==> config.mk <==
export PLATFORM = ihp-sg13g2
export DESIGN_NAME = peg_l2_mac_tx_framer
export DESIGN_NICKNAME = d
export VERILOG_FILES = /design/src/rtl/peg_l2_mac_tx_framer_pkg.sv /design/src/rtl/peg_l2_mac_tx_framer_ipg_cntr.sv /design/src/rtl/peg_l2_mac_tx_framer.sv
export SDC_FILE = /design/constraint.sdc
export NUM_CORES = 1
export LEC_CHECK = 0
export ABC_AREA = 1
export BUFFER_PORTS_ARGS = -buffer_cell sg13g2_buf_2
export CAP_MARGIN = 15
export CORE_UTILIZATION = 55
export CTS_BUF_LIST = sg13g2_buf_16
export DETAILED_ROUTE_END_ITERATION = 10
export PLACE_DENSITY_LB_ADDON = 0.12
export SLEW_MARGIN = 20
export SYNTH_ARGS = -nofsm -noshare
export SYNTH_HDL_FRONTEND = slang
export SYNTH_SLANG_ARGS = --single-unit
==> constraint.sdc <==
create_clock -name clk -period 2.29 [get_ports clk]
set_clock_uncertainty 0.05 [all_clocks]
set_input_delay 0 -clock clk [delete_from_list [all_inputs] [get_ports clk]]
set_output_delay 0 -clock clk [all_outputs]
set_load 0.02 [all_outputs]
==> src/rtl/peg_l2_mac_tx_framer_pkg.sv <==
// Shared L2 MAC TX constants: line-coding bytes, frame sizing and FSM state encodings.
package peg_l2_mac_tx_framer_pkg;

   localparam logic [7:0] PREAMBLE_VALUE    = 8'h55;
   localparam logic [7:0] SFD_VALUE         = 8'hD5;
   localparam int         PREAMBLE_BYTES    = 7;
   localparam int         MIN_FRM_BYTES_DEF = 60;
   localparam int         FCS_BYTES         = 4;

   localparam logic [3:0] IDLE_S     = 4'd0;
   localparam logic [3:0] PREAMBLE_S = 4'd1;
   localparam logic [3:0] SFD_S      = 4'd2;
   localparam logic [3:0] DATA_S     = 4'd3;
   localparam logic [3:0] PAD_S      = 4'd4;
   localparam logic [3:0] FCS_S      = 4'd5;
   localparam logic [3:0] IPG_S      = 4'd6;

endpackage

==> src/rtl/peg_l2_mac_tx_framer_ipg_cntr.sv <==
// Loadable down-counter for the inter-packet gap; done is high once the count has drained.
module peg_l2_mac_tx_ipg_cntr #(
   parameter int W = 8
) (
   input  logic         clk,
   input  logic         rst_n,
   input  logic         load,
   input  logic [W-1:0] load_val,
   output logic         done
);

   logic [W-1:0] cnt;

   always_ff @(posedge clk or negedge rst_n) begin
      if (!rst_n)
         cnt <= '0;
      else if (load)
         cnt <= load_val;
      else if (cnt != '0)
         cnt <= cnt - W'(1);
   end

   assign done = (cnt == '0) & ~load;

endmodule

==> src/rtl/peg_l2_mac_tx_framer.sv <==
// L2 MAC TX framer: preamble/SFD insertion, optional padding, FCS append and IPG enforcement.
// Padding (PAD_S) exists only when PEG_L2_MAC_TX_PAD_EN is defined.
module peg_l2_mac_tx_framer
   import peg_l2_mac_tx_framer_pkg::*;
#(
   parameter int PKT_DATA_W    = 8,
   parameter int MIN_FRM_BYTES = MIN_FRM_BYTES_DEF,
   parameter int IPG_W         = 8,
   parameter int DATA_CNTR_W   = 16
) (
   input  logic                  clk,
   input  logic                  rst_n,
   input  logic                  config_l2_mac_tx_en,
   input  logic                  config_l2_mac_tx_fcs_en,
   input  logic                  config_l2_mac_tx_pad_en,
   input  logic [IPG_W-1:0]      config_l2_mac_tx_ipg,
   output logic [3:0]            l2_mac_tx_fsm_state,
   output logic                  tx_fcs_calc_init,
   output logic                  tx_fcs_calc_en,
   output logic [PKT_DATA_W-1:0] tx_fcs_calc_data,
   input  logic [31:0]           tx_fcs_value,
   input  logic                  llc_tx_valid,
   input  logic                  llc_tx_sop,
   input  logic                  llc_tx_eop,
   input  logic [PKT_DATA_W-1:0] llc_tx_data,
   input  logic                  llc_tx_error,
   output logic                  llc_tx_ready,
   output logic                  rs_tx_valid,
   output logic                  rs_tx_sop,
   output logic                  rs_tx_eop,
   output logic [PKT_DATA_W-1:0] rs_tx_data,
   output logic                  rs_tx_error,
   input  logic                  rs_tx_ready
);

   function automatic logic [DATA_CNTR_W-1:0] sat_inc(input logic [DATA_CNTR_W-1:0] c);
      return (c == '1) ? c : c + DATA_CNTR_W'(1);
   endfunction

   logic [3:0]             state;
   logic [2:0]             pre_cnt;
   logic [1:0]             fcs_cnt;
   logic                   fcs_held;
   logic [31:0]            fcs_lat;
   logic [31:0]            fcs_word;
   logic [DATA_CNTR_W-1:0] byte_cnt;
   logic [DATA_CNTR_W-1:0] byte_cnt_inc;
   logic                   adv;
   logic                   start;
   logic                   llc_xfer;
   logic                   short_frm;
   logic                   pad_req;
   logic                   pad_byte;
   logic                   ipg_load;
   logic                   ipg_done;

   assign adv          = ~rs_tx_valid | rs_tx_ready;
   assign llc_tx_ready = (state == DATA_S) & adv;
   assign llc_xfer     = llc_tx_valid & llc_tx_ready;
   assign start        = (state == IDLE_S) & llc_tx_valid & llc_tx_sop & config_l2_mac_tx_en & adv;
   assign byte_cnt_inc = sat_inc(byte_cnt);
   assign short_frm    = byte_cnt_inc < DATA_CNTR_W'(MIN_FRM_BYTES);

`ifdef PEG_L2_MAC_TX_PAD_EN
   assign pad_req  = config_l2_mac_tx_pad_en & short_frm;
   assign pad_byte = (state == PAD_S) & adv;
`else
   logic unused_pad;
   assign unused_pad = config_l2_mac_tx_pad_en & short_frm;
   assign pad_req    = 1'b0;
   assign pad_byte   = 1'b0;
`endif

   assign tx_fcs_calc_en      = llc_xfer | pad_byte;
   assign tx_fcs_calc_data    = (state == DATA_S) ? llc_tx_data : '0;
   assign l2_mac_tx_fsm_state = state;

   // The calculator output is only guaranteed on the first FCS_S cycle, so hold it for bytes 2..4.
   assign fcs_word = fcs_held ? fcs_lat : tx_fcs_value;

   always_ff @(posedge clk) begin
      if ((state == FCS_S) && !fcs_held)
         fcs_lat <= tx_fcs_value;
   end

   assign ipg_load = (state == IPG_S) & rs_tx_valid & rs_tx_ready & rs_tx_eop
                   & (config_l2_mac_tx_ipg != '0);

   peg_l2_mac_tx_ipg_cntr #(.W(IPG_W)) u_ipg_cntr (
      .clk      (clk),
      .rst_n    (rst_n),
      .load     (ipg_load),
      .load_val (config_l2_mac_tx_ipg - IPG_W'(1)),
      .done     (ipg_done)
   );

   // FSM and single output register stage
   always_ff @(posedge clk or negedge rst_n) begin
      if (!rst_n) begin
         state            <= IDLE_S;
         pre_cnt          <= '0;
         fcs_cnt          <= '0;
         fcs_held         <= 1'b0;
         byte_cnt         <= '0;
         tx_fcs_calc_init <= 1'b0;
         rs_tx_valid      <= 1'b0;
         rs_tx_sop        <= 1'b0;
         rs_tx_eop        <= 1'b0;
         rs_tx_error      <= 1'b0;
         rs_tx_data       <= '0;
      end else begin
         tx_fcs_calc_init <= 1'b0;
         fcs_held         <= (state == FCS_S);
         if (adv) begin
            rs_tx_valid <= 1'b0;
            rs_tx_sop   <= 1'b0;
            rs_tx_eop   <= 1'b0;
            rs_tx_error <= 1'b0;
         end
         case (state)
            IDLE_S: if (start) begin
               state            <= PREAMBLE_S;
               tx_fcs_calc_init <= 1'b1;
               pre_cnt          <= 3'd1;
               fcs_cnt          <= '0;
               byte_cnt         <= '0;
               rs_tx_valid      <= 1'b1;
               rs_tx_sop        <= 1'b1;
               rs_tx_data       <= PREAMBLE_VALUE;
            end
            PREAMBLE_S: if (adv) begin
               rs_tx_valid <= 1'b1;
               rs_tx_data  <= PREAMBLE_VALUE;
               pre_cnt     <= pre_cnt + 3'd1;
               if (pre_cnt == 3'(PREAMBLE_BYTES - 1))
                  state <= SFD_S;
            end
            SFD_S: if (adv) begin
               rs_tx_valid <= 1'b1;
               rs_tx_data  <= SFD_VALUE;
               state       <= DATA_S;
            end
            DATA_S: if (llc_xfer) begin
               rs_tx_valid <= 1'b1;
               rs_tx_data  <= llc_tx_data;
               rs_tx_error <= llc_tx_error;
               byte_cnt    <= byte_cnt_inc;
               if (llc_tx_eop) begin
                  if (pad_req)
                     state <= PAD_S;
                  else if (config_l2_mac_tx_fcs_en)
                     state <= FCS_S;
                  else begin
                     rs_tx_eop <= 1'b1;
                     state     <= IPG_S;
                  end
               end
            end
`ifdef PEG_L2_MAC_TX_PAD_EN
            PAD_S: if (adv) begin
               rs_tx_valid <= 1'b1;
               rs_tx_data  <= '0;
               byte_cnt    <= byte_cnt_inc;
               if (!short_frm) begin
                  if (config_l2_mac_tx_fcs_en)
                     state <= FCS_S;
                  else begin
                     rs_tx_eop <= 1'b1;
                     state     <= IPG_S;
                  end
               end
            end
`endif
            FCS_S: if (adv) begin
               rs_tx_valid <= 1'b1;
               rs_tx_data  <= fcs_word[{fcs_cnt, 3'b000} +: 8];
               fcs_cnt     <= fcs_cnt + 2'd1;
               if (fcs_cnt == 2'(FCS_BYTES - 1)) begin
                  rs_tx_eop <= 1'b1;
                  state     <= IPG_S;
               end
            end
            IPG_S: begin
               // rs_tx_valid here is the eop byte still waiting for the RS
               if (rs_tx_valid) begin
                  if (rs_tx_ready && (config_l2_mac_tx_ipg == '0))
                     state <= IDLE_S;
               end else if (ipg_done)
                  state <= IDLE_S;
            end
            default: state <= IDLE_S;
         endcase
      end
   end

endmodule

---- After elaboration in Yosys (flattened, before gate mapping) ----
Index checks and enable logic that the tools add are counted.
storage, ports and cells
  register bits ........................... 63
  input port bits ......................... 58
  word-level logic and storage cells ...... 114
cells by class
  $add $sub $neg .......................... 4
  equality and inequality tests ........... 17
  shift operators ......................... 1
  multiplexer cells ....................... 49
  bitwise logic cells ..................... 14
  reductions and logical operators ........ 17
operator list
  operator                                              count
  2-to-1 mux 8 bit                                      8
  2-to-1 mux 4 bit                                      11
  one-hot mux 8 bit (5 select lines)                    1
  2-to-1 mux 32 bit                                     1
  variable part select 32 x 6 -> 8 bit                  1
  one-hot mux 4 bit (6 select lines)                    1
  2-to-1 mux 1 bit                                      18
  zero test 8 bit                                       2
  nonzero test 8 bit                                    2
  subtractor 8 x 1 -> 8 bit (second input constant)     2
  inequality test 2 bit (second input constant)         7
  bitwise AND 1 bit                                     11
  AND reduction 10 bit                                  1
  equality test 4 x 2 -> 1 bit (second input constant)  2
  equality test 4 x 3 -> 1 bit (second input constant)  2
  2-to-1 mux 2 bit                                      3
  2-to-1 mux 3 bit                                      2
  one-hot mux 3 bit (2 select lines)                    1
  AND reduction 3 bit                                   2
  AND reduction 6 bit                                   1
  nonzero test 2 bit                                    3
  nonzero test 5 bit                                    1
  equality test 4 x 1 -> 1 bit (second input constant)  1
  zero test 4 bit                                       1
  other kinds (15)                                      17

---- Logic depth before layout (Yosys ltp) ----
Gate-level depths: netlist of run 1.
  word-level depth ........................ 10
  gate-level depth with buffers ........... 14

---- By module ----
From an unflattened synthesis of run 1, not the netlist that was laid out.
second synthesis, totals
  cell total of the unflattened synthesis .. 481
  area total of the unflattened synthesis .. 6559.0 µm²
modules (own cells, without submodules)
  module                  instances  cells an instance  area an instance (µm²)
  peg_l2_mac_tx_framer    1          421                5742.5
  peg_l2_mac_tx_ipg_cntr  1          60                 816.5

---- Least setup slack after synthesis of run 1 ----
OpenSTA, ideal clock, no wires.
  path type ............................... register -> register
  start ................................... reg state[2], in the netlist l2_mac_tx_fsm_state[2]
  end ..................................... reg state[2], in the netlist l2_mac_tx_fsm_state[2]
  arrival time ............................ 1.496 ns
  required time ........................... 2.120 ns
  setup slack ............................. 0.624 ns
  stages on the path, launching flop included .. 13
  period minus slack after synthesis ...... 1.666 ns
  cells stage by stage .................... dfrbpq_1 nand3_1 nor3_2 nand2_2 buf_4 a21oi_2 nand3_1 nor3_2 nand4_1 nand2_2 nand2_2 nand2_1 nand2_1
on the way
  word-level cells in the longest chain between the ends .. 9
  elaborated cells on any way between the ends .. 30
  classes of those cells .................. eq/ne: 15; mux: 1; bitwise: 12; reduce/logical: 2
RTL lines
  element                          RTL line                                                 text
  start: declaration               peg_l2_mac_tx_framer.sv:40                               logic [3:0] state;
  start signal: assignment         peg_l2_mac_tx_framer.sv:100                              state <= IDLE_S;
  start signal: assignment         peg_l2_mac_tx_framer.sv:122                              state <= PREAMBLE_S;
  start signal: assignment         peg_l2_mac_tx_framer.sv:136                              state <= SFD_S;
  equality test 4 x 3 -> 1 bit     peg_l2_mac_tx_framer.sv:86, peg_l2_mac_tx_framer.sv:120
  bitwise AND 1 bit (3 in a row)   peg_l2_mac_tx_framer.sv:86                               assign ipg_load = (state == IPG_S) & rs_tx_valid & rs_tx_ready & rs_tx_eop
  bitwise AND 1 bit                peg_l2_mac_tx_framer.sv:87                               & (config_l2_mac_tx_ipg != '0);
  inverter 1 bit                   peg_l2_mac_tx_framer_ipg_cntr.sv:23                      assign done = (cnt == '0) & ~load;
  bitwise AND 1 bit                peg_l2_mac_tx_framer_ipg_cntr.sv:23
  inequality test 3 bit (no line)  --
  AND reduction 10 bit (no line)   --
Several ways; a longest one is shown, not always the timed one.
A chain may end at the register's enable or synchronous reset.

---- Worst setup path in the final report of run 1 ----
  start ................................... reg state[0], in the netlist l2_mac_tx_fsm_state[0]
  end ..................................... reg fcs_lat[31]
on the way
  word-level cells in the longest chain between the ends .. 2
RTL lines
  element                       RTL line                    text
  equality test 4 x 3 -> 1 bit  peg_l2_mac_tx_framer.sv:82  if ((state == FCS_S) && !fcs_held)
  logical AND 1 bit             peg_l2_mac_tx_framer.sv:82
  end signal: assignment        peg_l2_mac_tx_framer.sv:83  fcs_lat <= tx_fcs_value;
  end: declaration              peg_l2_mac_tx_framer.sv:44  logic [31:0] fcs_lat;
Every way passes these cells.

==> results of run 1 <==
==> layout make-up <==
| cell class | instances | area, sq um |
|---|---|---|
| flip-flops and latches | 62 | 3040 |
| repair buffers | 146 | 1550 |
| fillers | 442 | 2170 |
| inverters | 50 | 278 |
| clock buffers | 17 | 771 |
| multi-input cells | 278 | 2620 |
| clock inverters | 2 | 10.9 |
| tie cells | 33 | 240 |
==> cells by family (layout without fill, tap and decap cells) <==
kind of cell    after synthesis  in the layout
other cells                   2             33
simple gates                164            164
compound gates               95             95
flops                        62             62
buf+inv                      64            215
mux                          19             19
==> Yosys cell counts <==
library cell and number:
nor2b_1 12, inv_1 49, tiehi 1, nand2_2 3, and4_1 2, nand3b_1 1
nor3_1 6, tielo 1, a21oi_2 1, nand2_1 53, o21ai_1 20, a21o_1 7
nor4_1 1, nand2b_1 7, inv_4 1, nand4_1 6, a22oi_1 11, nor3_2 2
buf_4 1, or2_1 2, nand3_1 14, a21oi_1 53, dfrbpq_1 62, and2_1 4
buf_1 13, mux2_1 19, nor2_1 51, a221oi_1 3
==> registers in the layout, indices dropped and copies added, names as in the netlist <==
| register | flops |
|---|---|
| rs_tx_error | 1 |
| rs_tx_valid | 1 |
| rs_tx_data | 8 |
| pre_cnt | 3 |
| rs_tx_sop | 1 |
| rs_tx_eop | 1 |
| fcs_lat | 32 |
| fcs_held | 1 |
| u_ipg_cntr.cnt | 8 |
| l2_mac_tx_fsm_state | 3 |
| fcs_cnt | 2 |
| tx_fcs_calc_init | 1 |
==> worst max-delay path: cells and delay by family (launching register included) <==
| family | cells | cell delay [ns] |
|---|---|---|
| multiplexers | 1 | 0.19 |
| AND/OR/NAND/NOR | 3 | 0.61 |
| buffers and inverters | 5 | 0.77 |
| flip-flops | 1 | 0.25 |
==> routing by layer <==
layer   share of wire [%]  vias to the layer above
Metal5               0.30                        -
Metal1                  -                     1731
Metal2                 55                     1496
Metal3                 41                      101
Metal4                4.0                        5
==> repair_timing <==
item,in CTS,in global routing
endpoints found under the setup margin,0,0
endpoints found under the hold margin,39,0
hold buffers,38,0
==> where the power goes <==
part	internal, mW	total (mW)	switching, mW
clock network	1.07	1.46	0.390
logic	0.572	1.37	0.797
registers	2.11	2.28	0.169
total	3.75	5.11	1.36
==> worst max path at each step <==
stage,end,slack [ns],cells after the start
3_5_place_dp,fcs_lat[31],0.40,9
3_3_place_gp,fcs_lat[23],0.48,9
5_1_grt,u_ipg_cntr.cnt[0],0.15,9
6_report,fcs_lat[31],0.29,9
2_1_floorplan,l2_mac_tx_fsm_state[2],0.62,12
4_1_cts,fcs_lat[31],0.35,9
==> through the flow <==
stage / cells / power (mW) / setup WS (ns)
after detailed placement: 531 / 3.58 / 0.399
final: 588 / 5.11 / 0.293
after CTS: 588 / 5.11 / 0.347
after global placement: 531 / 3.52 / 0.484
after global routing: 588 / 5.35 / 0.154
after floorplan: 437 / 3.14 / 0.624
==> run metrics, run 1 <==
status finished with violations; failing checks fanout limit; CTS tree done; first-pass GRT wire length 21300 microns; setup bufs post-CTS 0; Distinct cells, synth 28; max-fanout violation count 1; antenna violations before repair 0; post-layout min period 2.00 ns; compound-cell area share of the yosys netlist 15.3%; most frequent CP cell nor2_1; setup TNS 0 ns; total track usage 9.68%; measured slew at the worst slew-check pin 0.380 ns; largest net degree at the start of global routing 17; grt Metal2 use 26.0%; Worst-Skew Late Latency 0.21 ns; Critical Path AT 2.04 ns; hold_sp llc_tx_data[2]; initial detailed-routing violation count 192; GPL Wtd Cong 0.533; Rows 27; Mapped Avg Cell Area 14.9 sq um; Metal4 global-route usage 0.0713%; number of I/O pins 85; Post-DRT Antenna Nets 0; share of cells above drive strength 1 18.0%; root buf cell buf_16; XOR/XNOR Fraction of Synth Area 0%; Die Span X 140 microns; CP max-delay cell nor2_1; grt Metal3 use 14.1%; Synth top area share 50.1%; max cap viols 0; n_taps 0; worst-path maximum fanout 7; main combinational cell family by area after synthesis simple AND/OR/NAND/NOR gates; final core utilization 79.7%; core area 0.0107 sq mm; Final Hold Vio Count 0; CTS Sinks 62; Slew headroom 84.8%; Leakage Power 208 nW; Crit Path Class reg -> reg; most frequent cells in the layout buf_2, dfrbpq_1, nand2_1, a21oi_1; area grow syn2layout 40.5%; most used routing layer in global routing Metal2; number of synthesis warnings 1; Crit. End Element register; reg-to-reg endpoint fcs_lat[31]; worst-path cell chain inv_4 > nor2_1 > inv_1 > nor2_1 > inv_1 > nor2_1 > buf_1 > buf_1 > mux2_1; Metal3 wire len 5540 microns; diodes inserted 0; DP Area 0.00711 sq mm; Longest Clk Path Bufs 2; VDD IR max 9.75 mV; pwr/cell area 600 mW/mm^2; Synth area leader dfrbpq_1; worst hold-check path type in -> reg; slowest stage delay, CP 0.28 ns; via count 3333; DRT Pass-1 Iters 4; CTS Buf Count 17; post-route design area 0.00851 sq mm; Worst setup SP type register; grt ovf 0; CTS-repair resized insts 0; Pins Over Slew Limit 0; synthesized area 0.00606 sq mm; setup violators final 0; Min-Delay Path Depth 4; buffers added on ports 82; R2R Setup Slk 0.29 ns; most common cell after layout, fill and taps aside buf_2; final wirelength 13600 microns; vias in the first global route 3375; WHS 0.0165 ns; initial core utilization 56.7%; period utilisation layout 87.2%; Final nets 646; FMAX 0.501 GHz; sequential area share after synthesis 50.1%; die area 0.0196 sq mm; Worst Path Required 2.33 ns; routed wl Metal4 549 microns; most area-consuming cells after synthesis dfrbpq_1, a21oi_1, nand2_1; worst flop-to-flop path startpoint l2_mac_tx_fsm_state[0]; Vias/cell 5.67; post-synthesis instance total 406; wl on Metal2 7430 microns; WL/cell 23.1 microns; multiplexer share of the synthesized area 5.69%; H-tree levels 4; Simple-Gate Fraction of Synth Area 22.2%; worst hold endpoint rs_tx_data[2]; DP Wirelength 10300 microns; DRC 0; Worst Reg-to-Reg Cells 9; critical path launch point l2_mac_tx_fsm_state[0]; RSZ-0062 raised after global routing false; Die Y 140 microns; Clock transition at path regs 0.02 ns; #FFs+latches synth 62
Power figures use the tool's default switching activity.
==> run 2: changes to the inputs <==
Clock period 2.29 ns to 1.9 ns, I/O delays scaled along.
==> run metrics, run 2 (synthesized netlist as in run 1, its figures left out) <==
status finished with violations; failing checks fanout limit; Critical Path Stages 10 (+1); final wirelength 13300 microns (-1.7%); DP Area 0.00715 sq mm (+0.64%); first-pass GRT wire length 21400 microns (+0.17%); Rows 27 (unchanged); Crit Path Class reg -> reg; max FFs per register 32 (unchanged); initial core utilization 56.7% (unchanged); Largest regs fcs_lat (32), rs_tx_data (8), u_ipg_cntr.cnt (8); largest net degree at the start of global routing 17 (unchanged); DRT Pass-1 Iters 4 (unchanged); CTS tree done; Pins Over Slew Limit 0 (unchanged); Comb pwr share 27.2% (+0.4 points); pwr/cell area 719 mW/mm^2 (+20%); R2R Setup Slk 0.15 ns (-0.14 ns); setup violators final 0 (unchanged); Worst Reg-to-Reg Cells 10 (+1); measured slew at the worst slew-check pin 0.396 ns (+0.0161 ns); Longest Clk Path Bufs 2 (unchanged); area grow syn2layout 41.4%; Slew headroom 84.2% (-0.64 points); VDD IR max 9.47 mV (-2.9%); WL/cell 22.4 microns (-3.0%); H-tree levels 4 (unchanged); CTS Sinks 62 (unchanged); diodes inserted 0 (unchanged); fin cells 596 (+1.4%); Pint 4.53 mW (+21%); placed insts 536 (+0.94%); switching share of power 26.4% (-0.17 points); most frequent cells in the layout buf_2, dfrbpq_1, nand2_1, a21oi_1; Critical Path AT 1.78 ns (-0.26 ns); CTS Buf Count 17 (unchanged); grt ovf 0 (unchanged); buffers added on ports 82 (unchanged); Final nets 654 (+1.2%); Psw 1.63 mW (+20%); Vias/cell 5.58 (-1.5%); Pwr Total 6.16 mW (+21%); Worst Path Required 1.93 ns (-0.40 ns); crit-path leading delay family simple AND/OR/NAND/NOR gates; most common cell after layout, fill and taps aside buf_2; via count 3328 (-0.15%); worst-path cell chain inv_4 > nand3_1 > nor3_2 > nand2_2 > a21oi_2 > nand3_1 > nor3_2 > nand4_1 > inv_1 > a21oi_1; largest reg by FF count fcs_lat; clock share of power 28.3% (-0.3 points); share of cells above drive strength 1 18.1% (+0.094 points); Flop pwr share 44.5% (about the same); total track usage 9.63% (-0.041 points); period utilisation layout 91.9% (+4.7 points); vias in the first global route 3392 (+0.50%); CP max-delay cell dfrbpq_1; worst hold-check path type in -> reg; post-layout min period 1.75 ns (-0.251 ns); FMAX 0.573 GHz (+14%); antenna violations before repair 0 (unchanged); Die Span X 140 microns (unchanged); Die Y 140 microns (unchanged); DP Wirelength 10200 microns (-1.6%); max cap viols 0 (unchanged); Worst-Skew Late Latency 0.21 ns (about the same); Post-DRT Antenna Nets 0 (unchanged); max-fanout violation count 1 (unchanged); core area 0.0107 sq mm (unchanged); number of I/O pins 85 (unchanged); post-route design area 0.00857 sq mm (+0.68%); Final Hold Vio Count 0 (unchanged); Leakage Power 206 nW (-0.72%); root buf cell buf_16; Worst setup SP type register; Crit. End Element register; die area 0.0196 sq mm (unchanged); initial detailed-routing violation count 206 (+7.3%); Min-Delay Path Depth 4 (unchanged); CP bufs+invs 2 (-3); worst-path maximum fanout 7 (unchanged); n_taps 0 (unchanged); slowest stage delay, CP 0.23 ns (-0.05 ns); GPL Wtd Cong 0.536 (+0.62%); DRC 0 (unchanged); Clock transition at path regs 0.02 ns (about the same)
-- run 2: changes by cell type in the layout (fill, tap and decap cells not counted) --
cell	change
buf_4	+1
dlygate4sd3_1	-1
buf_2	+1
buf_1	+7
-- run 2: power by group through the flow --
stage | combinational (mW) | clock, mW | sequential, mW
after global placement | 1.54 | 0 | 2.73
after detailed placement | 1.59 | 0 | 2.75
after floorplan | 1.03 | 0 | 2.76
after CTS | 1.66 | 1.77 | 2.74
after global routing | 1.87 | 1.81 | 2.78
final | 1.67 | 1.74 | 2.74
-- run 2: metrics by stage --
step	setup slack [ns]	hold slack (ns)	TNS, ns	util, %
6_report	0.154	0.0203	0	80.2
5_1_grt	-0.0162	0.0189	-0.0436	80.2
4_1_cts	0.123	0.000176	0	79.8
3_5_place_dp	0.161	0.133	0	67.0
3_3_place_gp	0.210	0.126	0	67.0
2_1_floorplan	0.234	0.0470	0	-
-- run 2: timing repair --
| item | CTS | global route |
|---|---|---|
| hold buffers | 36 | 1 |
| setup endpoints to repair | 0 | 10 |
| resized for setup | 0 | 0 |
| setup buffers | 0 | 4 |
| hold endpoints to repair | 38 | 1 |
-- run 2: worst reg2reg max path, stage delays in order, from the launching register on --
cell and delay [ns]:
dfrbpq_1 0.23, inv_4 0.06, nand3_1 0.15, nor3_2 0.18, nand2_2 0.14, a21oi_2 0.10, nand3_1 0.14, nor3_2 0.14
nand4_1 0.18, inv_1 0.19, a21oi_1 0.07
-- run 2: final cells by class --
class,count,area [sq um]
Timing Repair Buffer,154,1610
Clock inverter,2,10.9
Fill cell,431,2110
Sequential cell,62,3040
Inverter,50,278
Clock buffer,17,771
Multi-Input combinational cell,278,2620
Tie cell,33,240
-- run 2: path summary, 6_finish.rpt --
path,from,end
worst max-delay path,l2_mac_tx_fsm_state[0],u_ipg_cntr.cnt[2]
worst min-delay path,llc_tx_data[3],rs_tx_data[3]
worst max register to register,l2_mac_tx_fsm_state[0],u_ipg_cntr.cnt[2]
worst min register to register,rs_tx_error,rs_tx_error
max in group asynchronous,rst_n,l2_mac_tx_fsm_state[1]
min in group asynchronous,rst_n,rs_tx_data[5]
-- run 2: routing by layer --
layer / wire length, microns / GRT usage, % / up-vias
Metal1: - / - / 1748
Metal2: 7280 / 25.6 / 1488
Metal3: 5470 / 14.1 / 92
Metal4: 589 / 0.309 / 0
Metal5: 0 / 0 / -
==> run 3: changes to the inputs <==
Settings changed: CORE_UTILIZATION 55 to 40, CTS_BUF_LIST sg13g2_buf_16 to sg13g2_buf_8.
==> run metrics, run 3 (synthesized netlist as in run 1, its figures left out) <==
H-tree levels 4 (unchanged); number of I/O pins 85 (unchanged); routed wl Metal4 74 microns (-87%); RSZ-0062 raised after global routing false; n_taps 0 (unchanged); failing checks fanout limit; status finished with violations; Pins Over Slew Limit 0 (unchanged); measured slew at the worst slew-check pin 0.394 ns (-0.00225 ns); Clock transition at path regs 0.03 ns (about the same); CTS tree done; share of cells above drive strength 1 18.0% (-0.15 points); DP Wirelength 10200 microns (+0.88%); Leakage Power 463 nW (+120%); worst hold-check path type in -> reg; via count 3166 (-4.9%); CTS Sinks 62 (unchanged); initial core utilization 40.9% (-16 points); Flop pwr share 50.9% (+6.4 points); Comb pwr share 30.1% (+2.9 points); Die Span X 158 microns (+13%); Final nets 659 (+0.76%); max cap viols 0 (unchanged); Pint 3.90 mW (-14%); FMAX 0.590 GHz (+3.0%); final wirelength 12900 microns (-3.1%); setup TNS 0 ns (unchanged); most common cell after layout, fill and taps aside buf_2; wl on Metal2 7090 microns (-2.5%); most frequent cells in the layout buf_2, dfrbpq_1, nand2_1, a21oi_1; first-pass GRT wire length 21300 microns (-0.44%); max-fanout violation count 1 (unchanged); WL/cell 21.5 microns (-3.9%); largest net degree at the start of global routing 17 (unchanged); Vias/cell 5.27 (-5.7%); post-layout min period 1.70 ns (-0.0505 ns); Die Y 158 microns (+13%); Post-DRT Antenna Nets 0 (unchanged); max FFs per register 32 (unchanged); period utilisation layout 89.2% (-2.7 points); grt ovf 0 (unchanged); core area 0.0148 sq mm (+39%); vias in the first global route 3497 (+3.1%); Metal3 wire len 5740 microns (+5.0%); CTS Buf Count 17 (unchanged); die area 0.0250 sq mm (+28%); clock share of power 19.0% (-9.3 points); DRC 0 (unchanged); worst-path maximum fanout 7 (unchanged); Psw 1.48 mW (-9.3%); largest reg by FF count fcs_lat; Largest regs fcs_lat (32), rs_tx_data (8), u_ipg_cntr.cnt (8); Fill cells 829 (+92%); buffers added on ports 82 (unchanged); Rows 32 (+19%); Crit Path Class reg -> reg; Worst Path Required 1.95 ns (+0.02 ns); VDD IR max 10.3 mV (+9.2%); switching share of power 27.5% (+1.1 points); CTS-repair resized insts 0 (unchanged); setup violators final 0 (unchanged); area grow syn2layout 36.1%; GPL Wtd Cong 0.533 (-0.50%); diodes inserted 0 (unchanged); Worst-Skew Late Latency 0.22 ns (about the same); Max Used Layer Metal5; Worst setup SP type register; Pwr Total 5.37 mW (-13%); placed insts 540 (+0.75%); Crit. End Element register; total track usage 7.42% (-2.2 points); antenna violations before repair 0 (unchanged); fin cells 601 (+0.84%); initial detailed-routing violation count 137 (-33%); Slew headroom 84.3% (+0.090 points); DRT Pass-1 Iters 4 (unchanged); Longest Clk Path Bufs 2 (unchanged); root buf cell buf_8; pwr/cell area 651 mW/mm^2 (-9.4%); Final Hold Vio Count 0 (unchanged); Critical Path AT 1.75 ns (-0.03 ns)
## run 3: cell count changes in the layout (fill, tap and decap cells not counted)
cell / delta
buf_1: +3
buf_16: -17
buf_2: +1
buf_4: -1
buf_8: +17
dlygate4sd3_1: +2
## run 3: per-layer routing
metal   track usage, %  up-vias
Metal3            12.0       23
Metal1               -     1756
Metal4          0.0550        4
Metal5               0        -
Metal2            18.3     1383
## run 3: through the flow
stage | hold WS (ns) | cell area, sq um | setup slack [ns] | utilization [%]
after detailed placement | 0.130 | 7180 | 0.189 | 48.5
after CTS | 0.00115 | 8220 | 0.172 | 55.6
after global routing | 0.0232 | 8250 | 0.0237 | 55.7
after global placement | 0.126 | 7180 | 0.221 | 48.5
final | 0.00556 | 8250 | 0.205 | 55.7
after floorplan | 0.0470 | 6280 | 0.234 | -
## run 3: area by class of cell
cell class	count	area, sq um	share of cell area, %
timing repair buffer	159	1660	20.1
inverter	50	278	3.37
multi-input combinational	278	2620	31.8
clock inverter	2	10.9	0.132
sequential	62	3040	36.8
clock buffer	17	401	4.86
tie	33	240	2.90
## run 3: power groups by stage
stage	sequential [mW]	clock, mW	combinational [mW]
2_1_floorplan	2.76	0	1.03
3_3_place_gp	2.75	0	1.56
3_5_place_dp	2.76	0	1.58
4_1_cts	2.74	1.03	1.63
5_1_grt	2.78	1.09	1.85
6_report	2.73	1.02	1.62
## run 3: repair_timing
action | 4_1_cts | 5_1_grt
setup buffers | 0 | 3
endpoints found under the hold margin | 38 | 0
hold buffers | 39 | 0
endpoints found under the setup margin | 0 | 2
## run 3: worst paths after layout
kind                                         from                     end  slack [ns]  cells past startpoint
hold reg to reg                     rs_tx_data[1]           rs_tx_data[1]        0.25                      2
min in group asynchronous                   rst_n  l2_mac_tx_fsm_state[1]        0.15                      2
setup / recovery           l2_mac_tx_fsm_state[0]  l2_mac_tx_fsm_state[0]        0.20                     12
max in group asynchronous                   rst_n              fcs_cnt[1]        1.35                      3
setup reg to reg           l2_mac_tx_fsm_state[0]  l2_mac_tx_fsm_state[0]        0.20                     12
hold / removal                     llc_tx_data[4]           rs_tx_data[4]       0.006                      4
## run 3: critical path, cell delays in order (launching register included)
cell and delay, ns:
dfrbpq_1 0.23, inv_4 0.06, nand3_1 0.12, nor3_2 0.19, nand2_2 0.15, a21oi_2 0.10, nand3_1 0.11, nor3_2 0.14
nand4_1 0.17, nand2_2 0.10, nand2_2 0.07, nand2_1 0.05, nand2_1 0.05
